[config.mk]
export PLATFORM = asap7
export DESIGN_NAME = coin_credit_controller
export DESIGN_NICKNAME = d
export VERILOG_FILES = /design/src/rtl/coin_credit_controller_pkg.sv /design/src/rtl/coin_credit_controller_edge_detect.sv /design/src/rtl/coin_credit_controller.sv
export SDC_FILE = /design/constraint.sdc
export NUM_CORES = 1
export LEC_CHECK = 0
export BUFFER_PORTS_ARGS = -buffer_cell BUFx2_ASAP7_75t_R
export CAP_MARGIN = 10
export CORE_MARGIN = 1
export CORE_UTILIZATION = 60
export CORNER = TC
export CTS_BUF_LIST = BUFx4_ASAP7_75t_R
export CTS_CLUSTER_DIAMETER = 8
export DETAILED_ROUTE_END_ITERATION = 10
export PLACE_DENSITY = 0.85
export REMOVE_ABC_BUFFERS = 1
export SYNTH_ARGS = -nofsm -noshare
export SYNTH_HDL_FRONTEND = slang
export SYNTH_SLANG_ARGS = --single-unit
[constraint.sdc]
# times in ps, capacitances in fF
create_clock -name clk -period 1318 [get_ports clk]
set_clock_uncertainty 10 [all_clocks]
set_input_delay 329.5 -clock clk [delete_from_list [all_inputs] [get_ports clk]]
set_output_delay 329.5 -clock clk [all_outputs]
set_load 2 [all_outputs]
[src/rtl/coin_credit_controller_pkg.sv]
// -----------------------------------------------------------------------------
// coin_pkg
// Shared definitions for the coin credit / vending controller:
//   MAX_DRINKS      - size of the price table (number of physical button slots)
//   COIN100_VAL     - credit value of a 100 coin, in units of 100
//   COIN500_VAL     - credit value of a 500 coin, in units of 100
//   price_t         - one price table entry, in units of 100
//   DEFAULT_PRICES  - factory price table, index 0 is drink button 0
//   state_t         - controller state
// -----------------------------------------------------------------------------
package coin_pkg;

    localparam int MAX_DRINKS  = 8;
    localparam int COIN100_VAL = 1;
    localparam int COIN500_VAL = 5;

    typedef logic [7:0] price_t;

    // Unpacked so that element 0 is the leftmost literal (drink 0 costs 3).
    localparam price_t DEFAULT_PRICES [MAX_DRINKS] = '{
        8'd3, 8'd5, 8'd6, 8'd8, 8'd4, 8'd7, 8'd9, 8'd10
    };

    typedef enum logic [1:0] {
        IDLE   = 2'd0,
        BREW   = 2'd1,
        CHANGE = 2'd2
    } state_t;

endpackage

[src/rtl/coin_credit_controller_edge_detect.sv]
// -----------------------------------------------------------------------------
// coin_edge_detect
// Rising-edge detector for one coin acceptor level.
//   clk    in  : system clock, rising edge
//   rst    in  : asynchronous active-low reset
//   level  in  : coin acceptor level (synchronous to clk)
//   pulse  out : high for the single cycle in which level rises
//
// The previous-level register resets to 1, so a level that is already high
// when reset is released is treated as "seen" and does not produce a pulse.
// -----------------------------------------------------------------------------
module coin_edge_detect (
    input  logic clk,
    input  logic rst,
    input  logic level,
    output logic pulse
);

    logic level_q;

    always_ff @(posedge clk or negedge rst) begin
        if (!rst) begin
            level_q <= 1'b1;
        end else begin
            level_q <= level;
        end
    end

    assign pulse = level & ~level_q;

endmodule

[src/rtl/coin_credit_controller.sv]
// -----------------------------------------------------------------------------
// coin_credit_controller
// Credit and vending controller for the coffee machine. Accumulates 100/500
// coins into a saturating credit, validates a drink selection against the
// price table, runs the brewer handshake and presents change.
//
// Parameters:
//   N_DRINKS   - number of drink buttons (1..MAX_DRINKS)
//   CREDIT_W   - width of all money values (units of 100)
//   MAX_CREDIT - credit ceiling, must be < 2**CREDIT_W
//   PRICES     - price table, entries 0..N_DRINKS-1 used
//
// Ports:
//   clk          in  : clock, rising edge
//   rst          in  : asynchronous active-low reset
//   m100, m500   in  : coin levels, each rising edge is one coin
//   drink_sel    in  : drink buttons (level), lowest set index wins
//   cancel       in  : refund request (only when COIN_CANCEL_EN is defined)
//   readyIn      in  : brewer done, looked at only while brewing
//   change_ack   in  : change collected
//   enable       out : brew request, high throughout BREW
//   precioBebida out : price of the accepted drink during BREW/CHANGE
//   vuelto       out : change amount while change_valid, else 0
//   change_valid out : change presented
//   credit       out : current credit
//   drink_id     out : accepted drink index, held BREW..CHANGE
//   coin_reject  out : one-cycle pulse, a coin was returned
//   insufficient out : one-cycle pulse, selection refused for lack of credit
//
// Configuration macro:
//   COIN_CANCEL_EN - adds the cancel port; in IDLE with nonzero credit a
//                    cancel refunds the whole credit through CHANGE.
// -----------------------------------------------------------------------------
module coin_credit_controller
    import coin_pkg::*;
#(
    parameter int     N_DRINKS   = 4,
    parameter int     CREDIT_W   = 8,
    parameter int     MAX_CREDIT = 99,
    parameter price_t PRICES [MAX_DRINKS] = coin_pkg::DEFAULT_PRICES,
    localparam int    DID_W      = (N_DRINKS > 1) ? $clog2(N_DRINKS) : 1
) (
    input  logic                clk,
    input  logic                rst,
    input  logic                m100,
    input  logic                m500,
    input  logic [N_DRINKS-1:0] drink_sel,
`ifdef COIN_CANCEL_EN
    input  logic                cancel,
`endif
    input  logic                readyIn,
    input  logic                change_ack,
    output logic                enable,
    output logic [CREDIT_W-1:0] precioBebida,
    output logic [CREDIT_W-1:0] vuelto,
    output logic                change_valid,
    output logic [CREDIT_W-1:0] credit,
    output logic [DID_W-1:0]    drink_id,
    output logic                coin_reject,
    output logic                insufficient
);

    localparam logic [CREDIT_W:0] SUM_LIMIT = (CREDIT_W+1)'(MAX_CREDIT);
    localparam logic [CREDIT_W:0] VAL100    = (CREDIT_W+1)'(COIN100_VAL);
    localparam logic [CREDIT_W:0] VAL500    = (CREDIT_W+1)'(COIN500_VAL);

    state_t state;

    logic                e100;
    logic                e500;
    logic                coin_any;
    logic [CREDIT_W:0]   coin_add;
    logic [CREDIT_W:0]   coin_sum;
    logic                sum_ok;
    logic [CREDIT_W-1:0] credit_eff;

    logic                sel_hit;
    logic [DID_W-1:0]    sel_idx;
    logic [CREDIT_W-1:0] sel_price;
    logic                cancel_req;

    coin_edge_detect u_edge100 (
        .clk   (clk),
        .rst   (rst),
        .level (m100),
        .pulse (e100)
    );

    coin_edge_detect u_edge500 (
        .clk   (clk),
        .rst   (rst),
        .level (m500),
        .pulse (e500)
    );

    // Coin arithmetic is one bit wider than credit so the ceiling compare
    // cannot be fooled by wrap-around. Simultaneous coins are one deposit.
    assign coin_any = e100 | e500;
    assign coin_add = (e100 ? VAL100 : '0) + (e500 ? VAL500 : '0);
    assign coin_sum = {1'b0, credit} + coin_add;
    assign sum_ok   = (coin_sum <= SUM_LIMIT);

    // Credit as seen by a selection or cancel in the same cycle as a coin:
    // an accepted coin is counted first.
    assign credit_eff = (state == IDLE && coin_any && sum_ok) ?
                        coin_sum[CREDIT_W-1:0] : credit;

    // Lowest set button wins: scanning downward lets the lowest index
    // overwrite any higher one.
    always_comb begin
        sel_hit   = 1'b0;
        sel_idx   = '0;
        sel_price = '0;
        for (int i = N_DRINKS - 1; i >= 0; i--) begin
            if (drink_sel[i]) begin
                sel_hit   = 1'b1;
                sel_idx   = DID_W'(i);
                sel_price = CREDIT_W'(PRICES[i]);
            end
        end
    end

`ifdef COIN_CANCEL_EN
    assign cancel_req = cancel && (credit_eff != '0);
`else
    assign cancel_req = 1'b0;
`endif

    always_ff @(posedge clk or negedge rst) begin
        if (!rst) begin
            state        <= IDLE;
            enable       <= 1'b0;
            precioBebida <= '0;
            vuelto       <= '0;
            change_valid <= 1'b0;
            credit       <= '0;
            drink_id     <= '0;
            coin_reject  <= 1'b0;
            insufficient <= 1'b0;
        end else begin
            coin_reject  <= 1'b0;
            insufficient <= 1'b0;

            case (state)
                IDLE: begin
                    coin_reject <= coin_any && !sum_ok;
                    if (cancel_req) begin
                        // Refund: whole credit goes out as change, no brew.
                        state        <= CHANGE;
                        vuelto       <= credit_eff;
                        change_valid <= 1'b1;
                        credit       <= '0;
                    end else if (sel_hit && (credit_eff >= sel_price)) begin
                        state        <= BREW;
                        enable       <= 1'b1;
                        precioBebida <= sel_price;
                        drink_id     <= sel_idx;
                        credit       <= credit_eff - sel_price;
                    end else begin
                        insufficient <= sel_hit;
                        credit       <= credit_eff;
                    end
                end

                BREW: begin
                    coin_reject <= coin_any;
                    if (readyIn) begin
                        enable <= 1'b0;
                        if (credit != '0) begin
                            state        <= CHANGE;
                            vuelto       <= credit;
                            change_valid <= 1'b1;
                            credit       <= '0;
                        end else begin
                            // Exact payment: nothing to hand back.
                            state        <= IDLE;
                            precioBebida <= '0;
                            drink_id     <= '0;
                        end
                    end
                end

                CHANGE: begin
                    coin_reject <= coin_any;
                    if (change_ack) begin
                        state        <= IDLE;
                        change_valid <= 1'b0;
                        vuelto       <= '0;
                        precioBebida <= '0;
                        drink_id     <= '0;
                    end
                end

                default: begin
                    state <= IDLE;
                end
            endcase
        end
    end

endmodule

Word-level counts from Yosys, hierarchy flattened
Cells that the tools add are included.
- logic and storage cells: 90
- bits in registers: 34
- output and inout port bits: 30
- $lt $le $gt $ge: 2
- reduce and logical (&&, ||, !) cells: 16
- mux-type cells: 46
- add/subtract/negate cells: 3
- eq/ne operators: 7
- bitwise operators: 5
- operators by type and width (kind ; number):
    2-to-1 mux 8 bit ; 13
    case mux 8 bit (2 select lines) ; 2
    case mux 8 bit (3 select lines) ; 1
    2-to-1 mux 2 bit ; 11
    2-to-1 mux 1 bit ; 12
    case mux 2 bit (3 select lines) ; 2
    adder 8 x 4 -> 9 bit ; 1
    <= comparator 9 x 7 -> 1 bit, second input constant ; 1
    AND reduction 3 bit ; 3
    greater-or-equal comparator 8 bit ; 1
    != test 2 bit, second input constant ; 4
    nonzero test 8 bit ; 1
    subtractor 8 bit ; 1
    case mux 1 bit (2 select lines) ; 3
    AND reduction 5 bit ; 1
    adder 1 x 3 -> 4 bit ; 1
    logical AND 1 bit ; 4
    2-to-1 mux 4 bit ; 1
    AND reduction 4 bit ; 1
    nonzero test 2 bit ; 2
    2-to-1 mux 3 bit ; 1
    nonzero test 3 bit ; 1
    AND 1 bit ; 2
    == test 2 x 1 -> 1 bit, second input constant ; 1
    7 further kinds ; 8

Logic depth before layout (Yosys ltp)
Gate-level depths: netlist of run 1.
- depth in word-level cells: 12
- gate-level depth with buffers: 18

Cells and area by module
Synthesis of run 1 repeated with hierarchy kept, for this count alone.
- cells, all modules: 230
- area, all modules: 30.618 µm²
- modules (own cells, without submodules) (module ; cells each ; seq. area each (µm²) ; instances ; area each (µm²)):
    coin_credit_controller ; 224 ; 10.614 ; 1 ; 29.481
    coin_edge_detect ; 3 ; 0.379 ; 2 ; 0.569

Worst setup path after synthesis of run 1
Ideal clock, no wire load.
- kind: input-to-reg
- start: input port m500
- end: register credit[6]
- arrival time: 857.1 ps
- stages: 17
- setup slack: 431.9 ps
- cell sequence: NAND2x1 -> FAx1 -> INVx1 -> OR4x1 -> AO221x2 -> BUFx6f -> AND2x2 -> OA211x2 -> FAx1 -> OR2x4 -> AND4x2 -> AO221x2 -> AO21x2 -> AND3x2 -> BUFx6f -> AO22x2 -> AO31x2
- longest elaborated chain between the ends: 11
- elaborated cells between the ends (all ways): 14
- classes of those cells: 3 x add/sub; 2 x order compare; 4 x mux; 2 x bitwise; 3 x reduce/logical
- ends and longest elaborated chain (element ; RTL line ; source):
    from (decl) ; coin_credit_controller.sv:46 ; input logic m500,
    AND 1 bit (*) ; coin_credit_controller_edge_detect.sv:29 ; assign pulse = level & ~level_q;
    2-to-1 mux 3 bit ; coin_credit_controller.sv:99 ; assign coin_add = (e100 ? VAL100 : '0) + (e500 ? VAL500 : '0);
    adder 1 x 3 -> 4 bit ; coin_credit_controller.sv:99 ;
    adder 8 x 4 -> 9 bit ; coin_credit_controller.sv:100 ; assign coin_sum = {1'b0, credit} + coin_add;
    <= comparator 9 x 7 -> 1 bit ; coin_credit_controller.sv:101 ; assign sum_ok = (coin_sum <= SUM_LIMIT);
    logical AND 1 bit ; coin_credit_controller.sv:105 ; assign credit_eff = (state == IDLE && coin_any && sum_ok) ?
    2-to-1 mux 8 bit (*) ; coin_credit_controller.sv:105 ;
    greater-or-equal comparator 8 bit ; coin_credit_controller.sv:153 ; end else if (sel_hit && (credit_eff >= sel_price)) begin
    logical AND 1 bit ; coin_credit_controller.sv:153 ;
    2-to-1 mux 8 bit (*) ; coin_credit_controller.sv:153 ;
    case mux 8 bit (2 select lines) (*) ; coin_credit_controller.sv:144 ; case (state)
    to (signal assigned) ; coin_credit_controller.sv:158 ; credit <= credit_eff - sel_price;
    to (signal assigned) ; coin_credit_controller.sv:161 ; credit <= credit_eff;
    to (decl) ; coin_credit_controller.sv:57 ; output logic [CREDIT_W-1:0] credit,
Every way passes the cells marked *; elsewhere a longest branch is shown, timed or not.
A chain may end at the register's enable or synchronous reset.

Worst setup path after layout of run 1
Same ends and word-level chain as after synthesis.

==> results of run 1 <==
[synth_stat cells (2+ instances only)]
master / count
AND2x2: 8
AO31x2: 2
XNOR2x2: 6
AO21x2: 3
OAI22x1: 9
AO222x2: 2
OAI21x1: 4
OR2x2: 5
OR3x1: 10
AND4x1: 2
BUFx6f: 4
OA21x2: 6
NAND2x1: 14
AOI211x1: 4
DFFASRHQNx1: 30
AO221x2: 3
NOR2x1: 9
FAx1: 3
AND3x1: 11
AO32x1: 2
BUFx3: 3
INVx1: 36
AO221x1: 2
AND4x2: 2
AO21x1: 15
BUFx2: 10
OA211x2: 7
[worst reg2reg max path, stage delays in order, from the launching register on]
cell	delay, ps
DFFASRHQNx1	92
FAx1	50
INVx1	28
OR4x1	40
AO221x2	55
AND2x2	37
OA211x2	35
FAx1	42
OR2x4	45
AND4x2	35
AO221x2	26
AO21x2	32
AND3x2	52
AO22x2	35
AO31x2	23
[registers in the layout, summed over array words and instances, names as in the netlist]
| name | count |
|---|---|
| insufficient | 1 |
| change_valid | 1 |
| precioBebida | 4 |
| u_edge100.level_q | 1 |
| drink_id | 2 |
| credit | 8 |
| vuelto | 8 |
| state | 2 |
| enable | 1 |
| coin_reject | 1 |
| u_edge500.level_q | 1 |
[report_power, final]
group / leakage, uW / switching (uW) / internal [uW]
Combinational: 0.0172 / 56.0 / 51.3
Clock: 0.000819 / 9.56 / 8.55
Sequential: 0.00485 / 12.7 / 38.5
[through the flow]
stage | power (uW) | cells | util (%) | area, um2
2_1_floorplan | 137.2 | 240 | - | 30.24
3_3_place_gp | 156.6 | 327 | 69.08 | 34.31
3_5_place_dp | 158.1 | 327 | 69.08 | 34.31
4_1_cts | 176.3 | 335 | 70.55 | 35.04
5_1_grt | 182.7 | 335 | 70.55 | 35.04
6_report | 176.7 | 335 | 70.55 | 35.04
[layer usage]
layer / global-route usage (%) / vias up
M1: - / 834
M2: 21.55 / 1225
M3: 18.21 / 177
M4: 3.237 / 24
M5: 2.524 / 0
M6: 0 / 0
M7: 0 / -
[how the worst min path moves through the flow]
stage / start / to / slack, ps / depth (start not counted)
after CTS: change_valid / change_valid / 47 / 1
after floorplan: change_valid / change_valid / 45 / 1
after global placement: change_valid / change_valid / 48 / 1
after global routing: change_valid / change_valid / 48 / 1
final: change_valid / change_valid / 47 / 1
after detailed placement: change_valid / change_valid / 48 / 1
[area by class of cell]
cell class | count | area, um2 | area share [%]
tie | 34 | 1.487 | 4.245
inverter | 37 | 1.633 | 4.661
clock buffer | 6 | 0.6124 | 1.748
clock inverter | 2 | 0.1166 | 0.3329
sequential | 30 | 11.37 | 32.46
tap | 52 | 1.516 | 4.328
multi-input combinational | 139 | 15.75 | 44.94
timing repair buffer | 35 | 2.552 | 7.283
[kinds of logic after synthesis]
logic type / share of synthesized area, %
AO/OA/AOI/OAI: 25.84
flip-flops: 37.39
XOR/XNOR: 3.691
other: 0.2876
AND/OR/NAND/NOR: 20.23
buffers and inverters: 10.55
adder cells (fa/ha/maj): 2.013
==> impl_metrics.yaml, run 1 <==
layout:
  final_common_cell: "INVx1"
  final_net_count: 295
  final_cell_mix: "INVx1 (36), BUFx2 (35), DFFASRHQNx1 (30), TIEHIx1 (30), AO21x1 (15)"
  diodes: 0
  nFillCells: 287
  drive_above_1_share_pct: 33.57
  syn2layout_area_growth_pct: 15.20
setup_path:
  crit_cells: 17
  slowest_delay_ps: 52
  critPathTopFamily: "compound AO/OA/AOI/OAI gates"
  crit_chain: "BUFx2 > NAND2x1 > FAx1 > INVx1 > OA21x2 > AO221x2 > AND2x2 > NAND2x1 > OA211x2 > FAx1 > OR2x4 > AND4x2 > AO221x2 > AO21x2 > AND3x2 > AO22x2 > AO31x2"
  worstPathRequired_ps: 1345
  rr_endpoint: "credit[6]"
  cp-startpoint: "m500"
  critPathCaptureType: "flip-flop"
  reg2reg_from: "credit[0]"
  arrival_ps: 906
  r2r_cells: 14
  start_kind: "input port"
  crit_end: "credit[6]"
  critPathMaxFanout: 13
  crit_type: "in -> reg"
  cp_num_buf_inv: 2
  cp_slowest_cell: "AND3x2"
  ff2ff_setup_slack_ps: 663
sta:
  period_needed_ps: 879.0
  fin_crit_sh_pct: 66.69
  drv_slew: 0
  tns_ps: 0
  worst_slack_ps: 439.0
  setup_violations: 0
  tightest_slew_ps: 134.2
  hold_viol: 0
  rsz0062_at_grt: "no"
  slew_headroom_pct: 58.07
  finalHoldWorstSlack_ps: 47.22
  max_freq_mhz: 1138
routing:
  final_antenna_net_count: 0
  totalWireLength_um: 595
  wl_m2_um: 218
  vias_per_cell: 6.746
  wl_m4_um: 65
  top_layer_used: "M5"
  wl_m3_um: 291
  drc_errors: 0
  drt_iter0_drc: 74
  dr.pass1.iters: 4
  wl_per_cell_um: 1.776
  vias: 2260
clock_tree:
  clk_latency_ps: 55
  clkSlewWorstSetupHoldPaths_ps: 19
  numCtsBuffers: 5
  cts_sinks: 30
  cts_tree: "built"
  cts-resized-gates: 0
  postCtsSetupBuffers: 0
  postCtsHoldBufs: 0
  clockBufferDepth: 2
  cts_root_buffer: "BUFx4"
  htreeDepth: 2
logic_synthesis:
  synth-seq-area-share_pct: 37.39
  async_flop_share_pct: 100.0
  netlist_area_um2: 30.41
  synth_area_leaders: "DFFASRHQNx1 (37%), INVx1 (5.2%), AO21x1 (4.3%)"
  yosysTopAreaCellShare_pct: 37.39
  ys_ff_latch: 30
  syn_inst: 225
  ys.flop_type: "DFFASRHQNx1"
  yosysWarningCount: 1
  synth_top_area_cell: "DFFASRHQNx1"
  synth_area_per_cell_um2: 0.1352
  ys_types: 40
die:
  fp.dieArea_um2: 83.16
  ioPinCount: 40
  num_rows: 26
  core_um2: 49.66
  start_util_pct: 61.25
  fp.dieH_um: 9.119
  fp.dieW_um: 9.119
hold_path:
  hold_class: "reg -> reg"
pwr:
  power_density_nw_per_um2: 5044
  ir_worst_vdd_mv: 1.235
  p_leak_uw: 0.02289
grt:
  overflow: 0
  grt_pass1_vias: 2042
  track_usage_pct: 9.318
  grt_max_degree: 31
  grt_pass1_wl_um: 949
outcome:
  status: "complete, no violations"
placement:
  port_buffers: 35
  hpwl_um: 456.3
  gp_congestion: 0.5152
  dp_slack_ps: 386.9
job:
  cap_viol_max_count: 0
(Power assumes the default switching activity.)
==> run 2: changes to the inputs <==
--- a/config.mk
+++ b/config.mk
@@ -8,12 +8,12 @@
 export BUFFER_PORTS_ARGS = -buffer_cell BUFx2_ASAP7_75t_R
 export CAP_MARGIN = 10
 export CORE_MARGIN = 1
-export CORE_UTILIZATION = 60
+export CORE_UTILIZATION = 58
 export CORNER = TC
 export CTS_BUF_LIST = BUFx4_ASAP7_75t_R
 export CTS_CLUSTER_DIAMETER = 8
 export DETAILED_ROUTE_END_ITERATION = 10
-export PLACE_DENSITY = 0.85
+export PLACE_DENSITY = 0.83
 export REMOVE_ABC_BUFFERS = 1
 export SYNTH_ARGS = -nofsm -noshare
 export SYNTH_HDL_FRONTEND = slang
==> constraint.sdc (replaced) <==
# times in ps, capacitances in fF
create_clock -name clk -period 850 [get_ports clk]
set_clock_uncertainty 10 [all_clocks]
set_input_delay 212.5 -clock clk [delete_from_list [all_inputs] [get_ports clk]]
set_output_delay 212.5 -clock clk [all_outputs]
set_load 2 [all_outputs]
==> run 2 against run 1 <==
Routed wire length decreased by 4.7%. Worst hold slack got worse by 0.23 ps. Critical path depth decreased by 1. Via count decreased by 3.1%. Die area increased by 2.7%. Non-clock buffer count unchanged. Core utilization decreased by 1.1 points. Clock power increased by 50%. Worst setup slack got worse by 350 ps. Sequential share of layout area about the same. Combinational power increased by 54%. Register-to-register slack got worse by 460 ps. Critical endpoint unchanged.
==> impl_metrics.yaml, run 2 (synthesis gave the netlist of run 1 again) <==
die:
  ioPinCount: 40
  num_rows: 26
  fp.dieH_um: 9.241
  core_um2: 50.42
  fp.dieArea_um2: 85.40
  fp.dieW_um: 9.241
  start_util_pct: 60.32
grt:
  track_usage_pct: 8.437
  overflow: 0
  grt_use_m4_pct: 2.266
  globalRoute.busiestLayer: "M2"
  grt_max_degree: 31
  grt_use_m3_pct: 16.70
  grtUsagem2_pct: 19.65
  grt_pass1_vias: 2038
  grt_pass1_wl_um: 941
clock_tree:
  numCtsBuffers: 5
  clockBufferDepth: 2
  htreeDepth: 2
  postCtsSetupBuffers: 0
  cts_tree: "built"
  clkSlewWorstSetupHoldPaths_ps: 20
  cts-resized-gates: 0
  cts_sinks: 30
  clk_latency_ps: 55
  cts_root_buffer: "BUFx4"
  postCtsHoldBufs: 0
setup_path:
  critPathMaxFanout: 13
  start_kind: "input port"
  worstPathRequired_ps: 877
  critPathCaptureType: "flip-flop"
  ff2ff_setup_slack_ps: 198
  arrival_ps: 785
  crit_type: "in -> reg"
layout:
  final_net_count: 295
  post-route-util_pct: 69.46
  final_cell_mix: "INVx1 (36), BUFx2 (35), DFFASRHQNx1 (30), TIEHIx1 (30), AO21x1 (15)"
  drive_above_1_share_pct: 33.57
  stdcell_area_um2: 35.02
  final_common_cell: "INVx1"
  diodes: 0
  reg.largest.list: "credit x8, vuelto x8, precioBebida x4"
  syn2layout_area_growth_pct: 15.15
  stdcell_count: 335
routing:
  dr.pass1.iters: 4
  wl_m3_um: 274
  wl_per_cell_um: 1.693
  wl_m4_um: 54
  drc_errors: 0
  final_antenna_net_count: 0
  totalWireLength_um: 567
  drt_iter0_drc: 63
  vias: 2189
  vias_per_cell: 6.534
  wl_m2_um: 215
sta:
  rsz0062_at_grt: "no"
  fin_crit_sh_pct: 89.21
  worst_slack_ps: 91.74
  max_freq_mhz: 1319
  tns_ps: 0
  hold_viol: 0
  period_needed_ps: 758.3
  setup_violations: 0
  slew_headroom_pct: 58.59
  drv_slew: 0
  tightest_slew_ps: 132.5
pwr:
  p_leak_uw: 0.02287
  power_density_nw_per_um2: 7743
  p_sw_share_pct: 44.30
  seqPwrFrac_pct: 29.2
  ir_worst_vdd_mv: 1.882
  intPower_uw: 151.0
  clockPowerShare_pct: 10.0
  comb_power_share_pct: 60.9
  p_sw_uw: 120.1
hold_path:
  hold_class: "reg -> reg"
outcome:
  status: "complete, no violations"
job:
  cap_viol_max_count: 0
placement:
  place_area_um2: 34.31
  hpwl_um: 452.1
  dp.cells: 327
  gp_congestion: 0.5442
  dp_slack_ps: 37.53
  port_buffers: 35
==> run 2: changes by cell type in the layout (fill, tap and decap cells not counted) <==
| cell | previous run | this run |
|---|---|---|
| BUFx4 | 6 | 5 |
| INVx4 | 0 | 1 |
==> run 2: cell type report <==
class | instances | area [um2]
clock buffer | 5 | 0.5103
clock inverter | 3 | 0.2041
timing repair buffer | 35 | 2.552
tie | 34 | 1.487
tap | 52 | 1.516
sequential | 30 | 11.37
multi-input combinational | 139 | 15.75
fill | 280 | 15.40
inverter | 37 | 1.633
==> run 2: routing by layer <==
metal | vias to the layer above | share of wire [%]
M1 | 834 | -
M2 | 1176 | 38
M3 | 151 | 48
M4 | 28 | 9.5
M5 | 0 | 3.7
M6 | 0 | 0
M7 | - | 0
==> run 2: final timing paths <==
kind	start	end	depth (start not counted)
min	change_valid	change_valid	1
max in group asynchronous	rst	u_edge500.level_q	1
min reg2reg	change_valid	change_valid	1
min in group asynchronous	rst	change_valid	1
max reg2reg	u_edge500.level_q	credit[6]	16
max	m500	credit[6]	16
==> run 2: power groups by stage <==
stage / logic, uW / clock network (uW) / registers (uW)
6_report: 165 / 27.1 / 79.1
5_1_grt: 172 / 28.7 / 80.7
2_1_floorplan: 136 / 0 / 76.4
4_1_cts: 165 / 27.6 / 79.2
3_3_place_gp: 163 / 0 / 79.9
3_5_place_dp: 165 / 0 / 80.2
==> run 2: stage by stage <==
stage	total power [uW]	hold slack, ps
after floorplan	212.8	45.20
after global placement	243.2	47.52
after detailed placement	244.8	47.92
after CTS	272.0	47.49
after global routing	281.6	49.44
final	271.2	46.99
==> run 2: critical path, stage by stage <==
cell,delay (ps)
BUFx2,17
NAND2x1,25
FAx1,46
INVx1,27
OR4x1,39
AO221x2,55
AND2x2,36
OA211x2,35
FAx1,42
OR2x4,44
AND4x2,34
AO221x2,25
AO21x2,32
AND3x2,53
AO22x2,35
AO31x2,23
==> run 3: changes to the inputs <==
--- a/config.mk
+++ b/config.mk
@@ -5,10 +5,11 @@
 export SDC_FILE = /design/constraint.sdc
 export NUM_CORES = 1
 export LEC_CHECK = 0
+export ABC_AREA = 1
 export BUFFER_PORTS_ARGS = -buffer_cell BUFx2_ASAP7_75t_R
 export CAP_MARGIN = 10
 export CORE_MARGIN = 1
-export CORE_UTILIZATION = 58
+export CORE_UTILIZATION = 59
 export CORNER = TC
 export CTS_BUF_LIST = BUFx4_ASAP7_75t_R
 export CTS_CLUSTER_DIAMETER = 8
==> run 3 against run 2 <==
Sequential cell count is the same. Critical path type unchanged. Non-clock buffer count grew 3. Count of clock-buffer cells in the layout did not move. Global-route usage rose by 0.45 points. Worst hold slack better by 0.12 ps. Critical endpoint is now drink_id[0]. Final area increased by 13%. Area after synthesis rose by 13%. Clock power down 3%. Routed wire length up 6.7%. Final cell count grew 17%.
==> impl_metrics.yaml, run 3 <==
outcome:
  status: "complete, no violations"
die:
  fp.dieH_um: 9.620
  start_util_pct: 62.17
  fp.dieW_um: 9.620
  ioPinCount: 40
  num_rows: 27
  core_um2: 55.11
  fp.dieArea_um2: 92.54
sta:
  fin_crit_sh_pct: 90.60
  setup_violations: 0
  tightest_slew_ps: 138.6
  slew_headroom_pct: 56.70
  period_needed_ps: 770.1
  hold_viol: 0
  rsz0062_at_grt: "no"
  tns_ps: 0
  drv_slew: 0
  max_freq_mhz: 1299
logic_synthesis:
  synth.most_common_cell: "INVx1"
  ys.flop_type: "DFFASRHQNx1"
  yosysWarningCount: 1
  netlist_area_um2: 34.26
  ys_types: 32
  syn_inst: 270
  synth-seq-area-share_pct: 33.19
  async_flop_share_pct: 100.0
  ys_ff_latch: 30
  synthTopCellsByCount: "INVx1 (53), NAND2x1 (32), DFFASRHQNx1 (30)"
  synth_top_area_cell: "DFFASRHQNx1"
  synth_area_leaders: "DFFASRHQNx1 (33%), OAI21x1 (8.5%), NAND2x1 (8.2%)"
  yosysTopAreaCellShare_pct: 33.19
  synth_area_per_cell_um2: 0.1269
setup_path:
  ff2ff_setup_slack_ps: 166
  worstPathRequired_ps: 876
  arrival_ps: 796
  critPathMaxFanout: 10
  start_kind: "input port"
  critPathCaptureType: "flip-flop"
  crit_type: "in -> reg"
clock_tree:
  clockBufferDepth: 2
  clk_latency_ps: 55
  clkSlewWorstSetupHoldPaths_ps: 20
  htreeDepth: 2
  postCtsHoldBufs: 0
  cts-resized-gates: 0
  cts_root_buffer: "BUFx4"
  postCtsSetupBuffers: 0
  numCtsBuffers: 5
  cts_sinks: 30
  cts_tree: "built"
grt:
  grt_pass1_vias: 2266
  track_usage_pct: 8.884
  grt_max_degree: 31
  grt_pass1_wl_um: 1017
  overflow: 0
placement:
  gp_congestion: 0.5353
  dp.cells: 385
  port_buffers: 35
  hpwl_um: 505
  place_area_um2: 39.07
layout:
  diodes: 0
  drive_above_1_share_pct: 24.26
  stdcell_area_um2: 39.72
  syn2layout_area_growth_pct: 15.91
  final_net_count: 351
  final_cell_mix: "INVx1 (53), BUFx2 (35), NAND2x1 (32), DFFASRHQNx1 (30), TIEHIx1 (30)"
  stdcell_count: 392
  reg.largest.list: "credit x8, vuelto x8, precioBebida x4"
  post-route-util_pct: 72.06
  final_common_cell: "INVx1"
routing:
  drt_iter0_drc: 21
  vias: 2397
  wl_per_cell_um: 1.543
  vias_per_cell: 6.115
  drc_errors: 0
  totalWireLength_um: 605
  dr.pass1.iters: 3
  final_antenna_net_count: 0
pwr:
  total_power_uw: 315.7
  power_density_nw_per_um2: 7948
  ir_worst_vdd_mv: 1.875
  p_leak_uw: 0.02610
hold_path:
  hold_class: "reg -> reg"
job:
  cap_viol_max_count: 0
==> run 3: layout make-up <==
| type | count | area, um2 |
|---|---|---|
| clock inverter | 2 | 0.1312 |
| timing repair buffer | 38 | 2.872 |
| tie | 34 | 1.487 |
| tap | 54 | 1.575 |
| fill | 321 | 15.40 |
| multi-input combinational | 171 | 19.00 |
| clock buffer | 5 | 0.5103 |
| inverter | 58 | 2.770 |
| sequential | 30 | 11.37 |
==> run 3: logic make-up after synthesis <==
family | after synthesis | share of synthesized area [%]
simple gates | 94 | 28.64
compound gates | 70 | 23.11
buf+inv | 67 | 11.11
flops | 30 | 33.19
xor+xnor | 4 | 1.915
fa+ha+maj | 3 | 1.787
other cells | 2 | 0.2553
==> run 3: worst max-delay path, cell delays in order <==
cell and delay (ps):
BUFx2 26, NAND2x2 21, FAx1 34, NAND2x1 35, INVx1 22, NAND3x1 23
NAND2x1 21, INVx1 22, NOR2x1 17, NAND2x1 14, AOI21x1 21, NAND2x2 28
NOR2x1 15, AO21x1 29, AND2x2 24, FAx1 37, INVx1 26, NAND2x1 28
AOI21x1 16, OAI21x1 22, OAI21x1 17, AOI21x1 24, BUFx6f 32, NAND2x1 14
OAI21x1 9
==> run 3: through the flow <==
stage / hold slack, ps / setup slack, ps
global placement: 46.26 / 35.30
CTS: 46.66 / 85.61
detailed placement: 46.75 / 22.39
floorplan: 44.77 / 40.34
global route: 49.05 / 59.32
finish: 47.11 / 79.94
==> run 3: path summary, 6_finish.rpt <==
kind | start | endpoint | cells after the start
worst min register to register | precioBebida[1] | precioBebida[1] | 1
worst max register to register | u_edge500.level_q | drink_id[0] | 24
worst max-delay path | m500 | drink_id[0] | 25
min in group asynchronous | rst | credit[6] | 1
worst min-delay path | precioBebida[1] | precioBebida[1] | 1
max in group asynchronous | rst | u_edge100.level_q | 1
==> run 3: where the power goes <==
part	leakage (uW)	switching (uW)	total [uW]	internal (uW)
Clock	0.000725	15.0	26.4	11.4
Sequential	0.00480	15.3	72.2	56.9
Combinational	0.0206	136	217	81.4
Total	0.0261	166	316	150
==> run 3: metal layers <==
| metal | wire length, um | global-route usage [%] | vias to the layer above |
|---|---|---|---|
| M1 | - | - | 928 |
| M2 | 208 | 18.76 | 1314 |
| M3 | 309 | 18.43 | 127 |
| M4 | 65 | 3.011 | 28 |
| M5 | 21 | 3.097 | 0 |
| M6 | 0 | 0 | 0 |
| M7 | 0 | 0 | - |
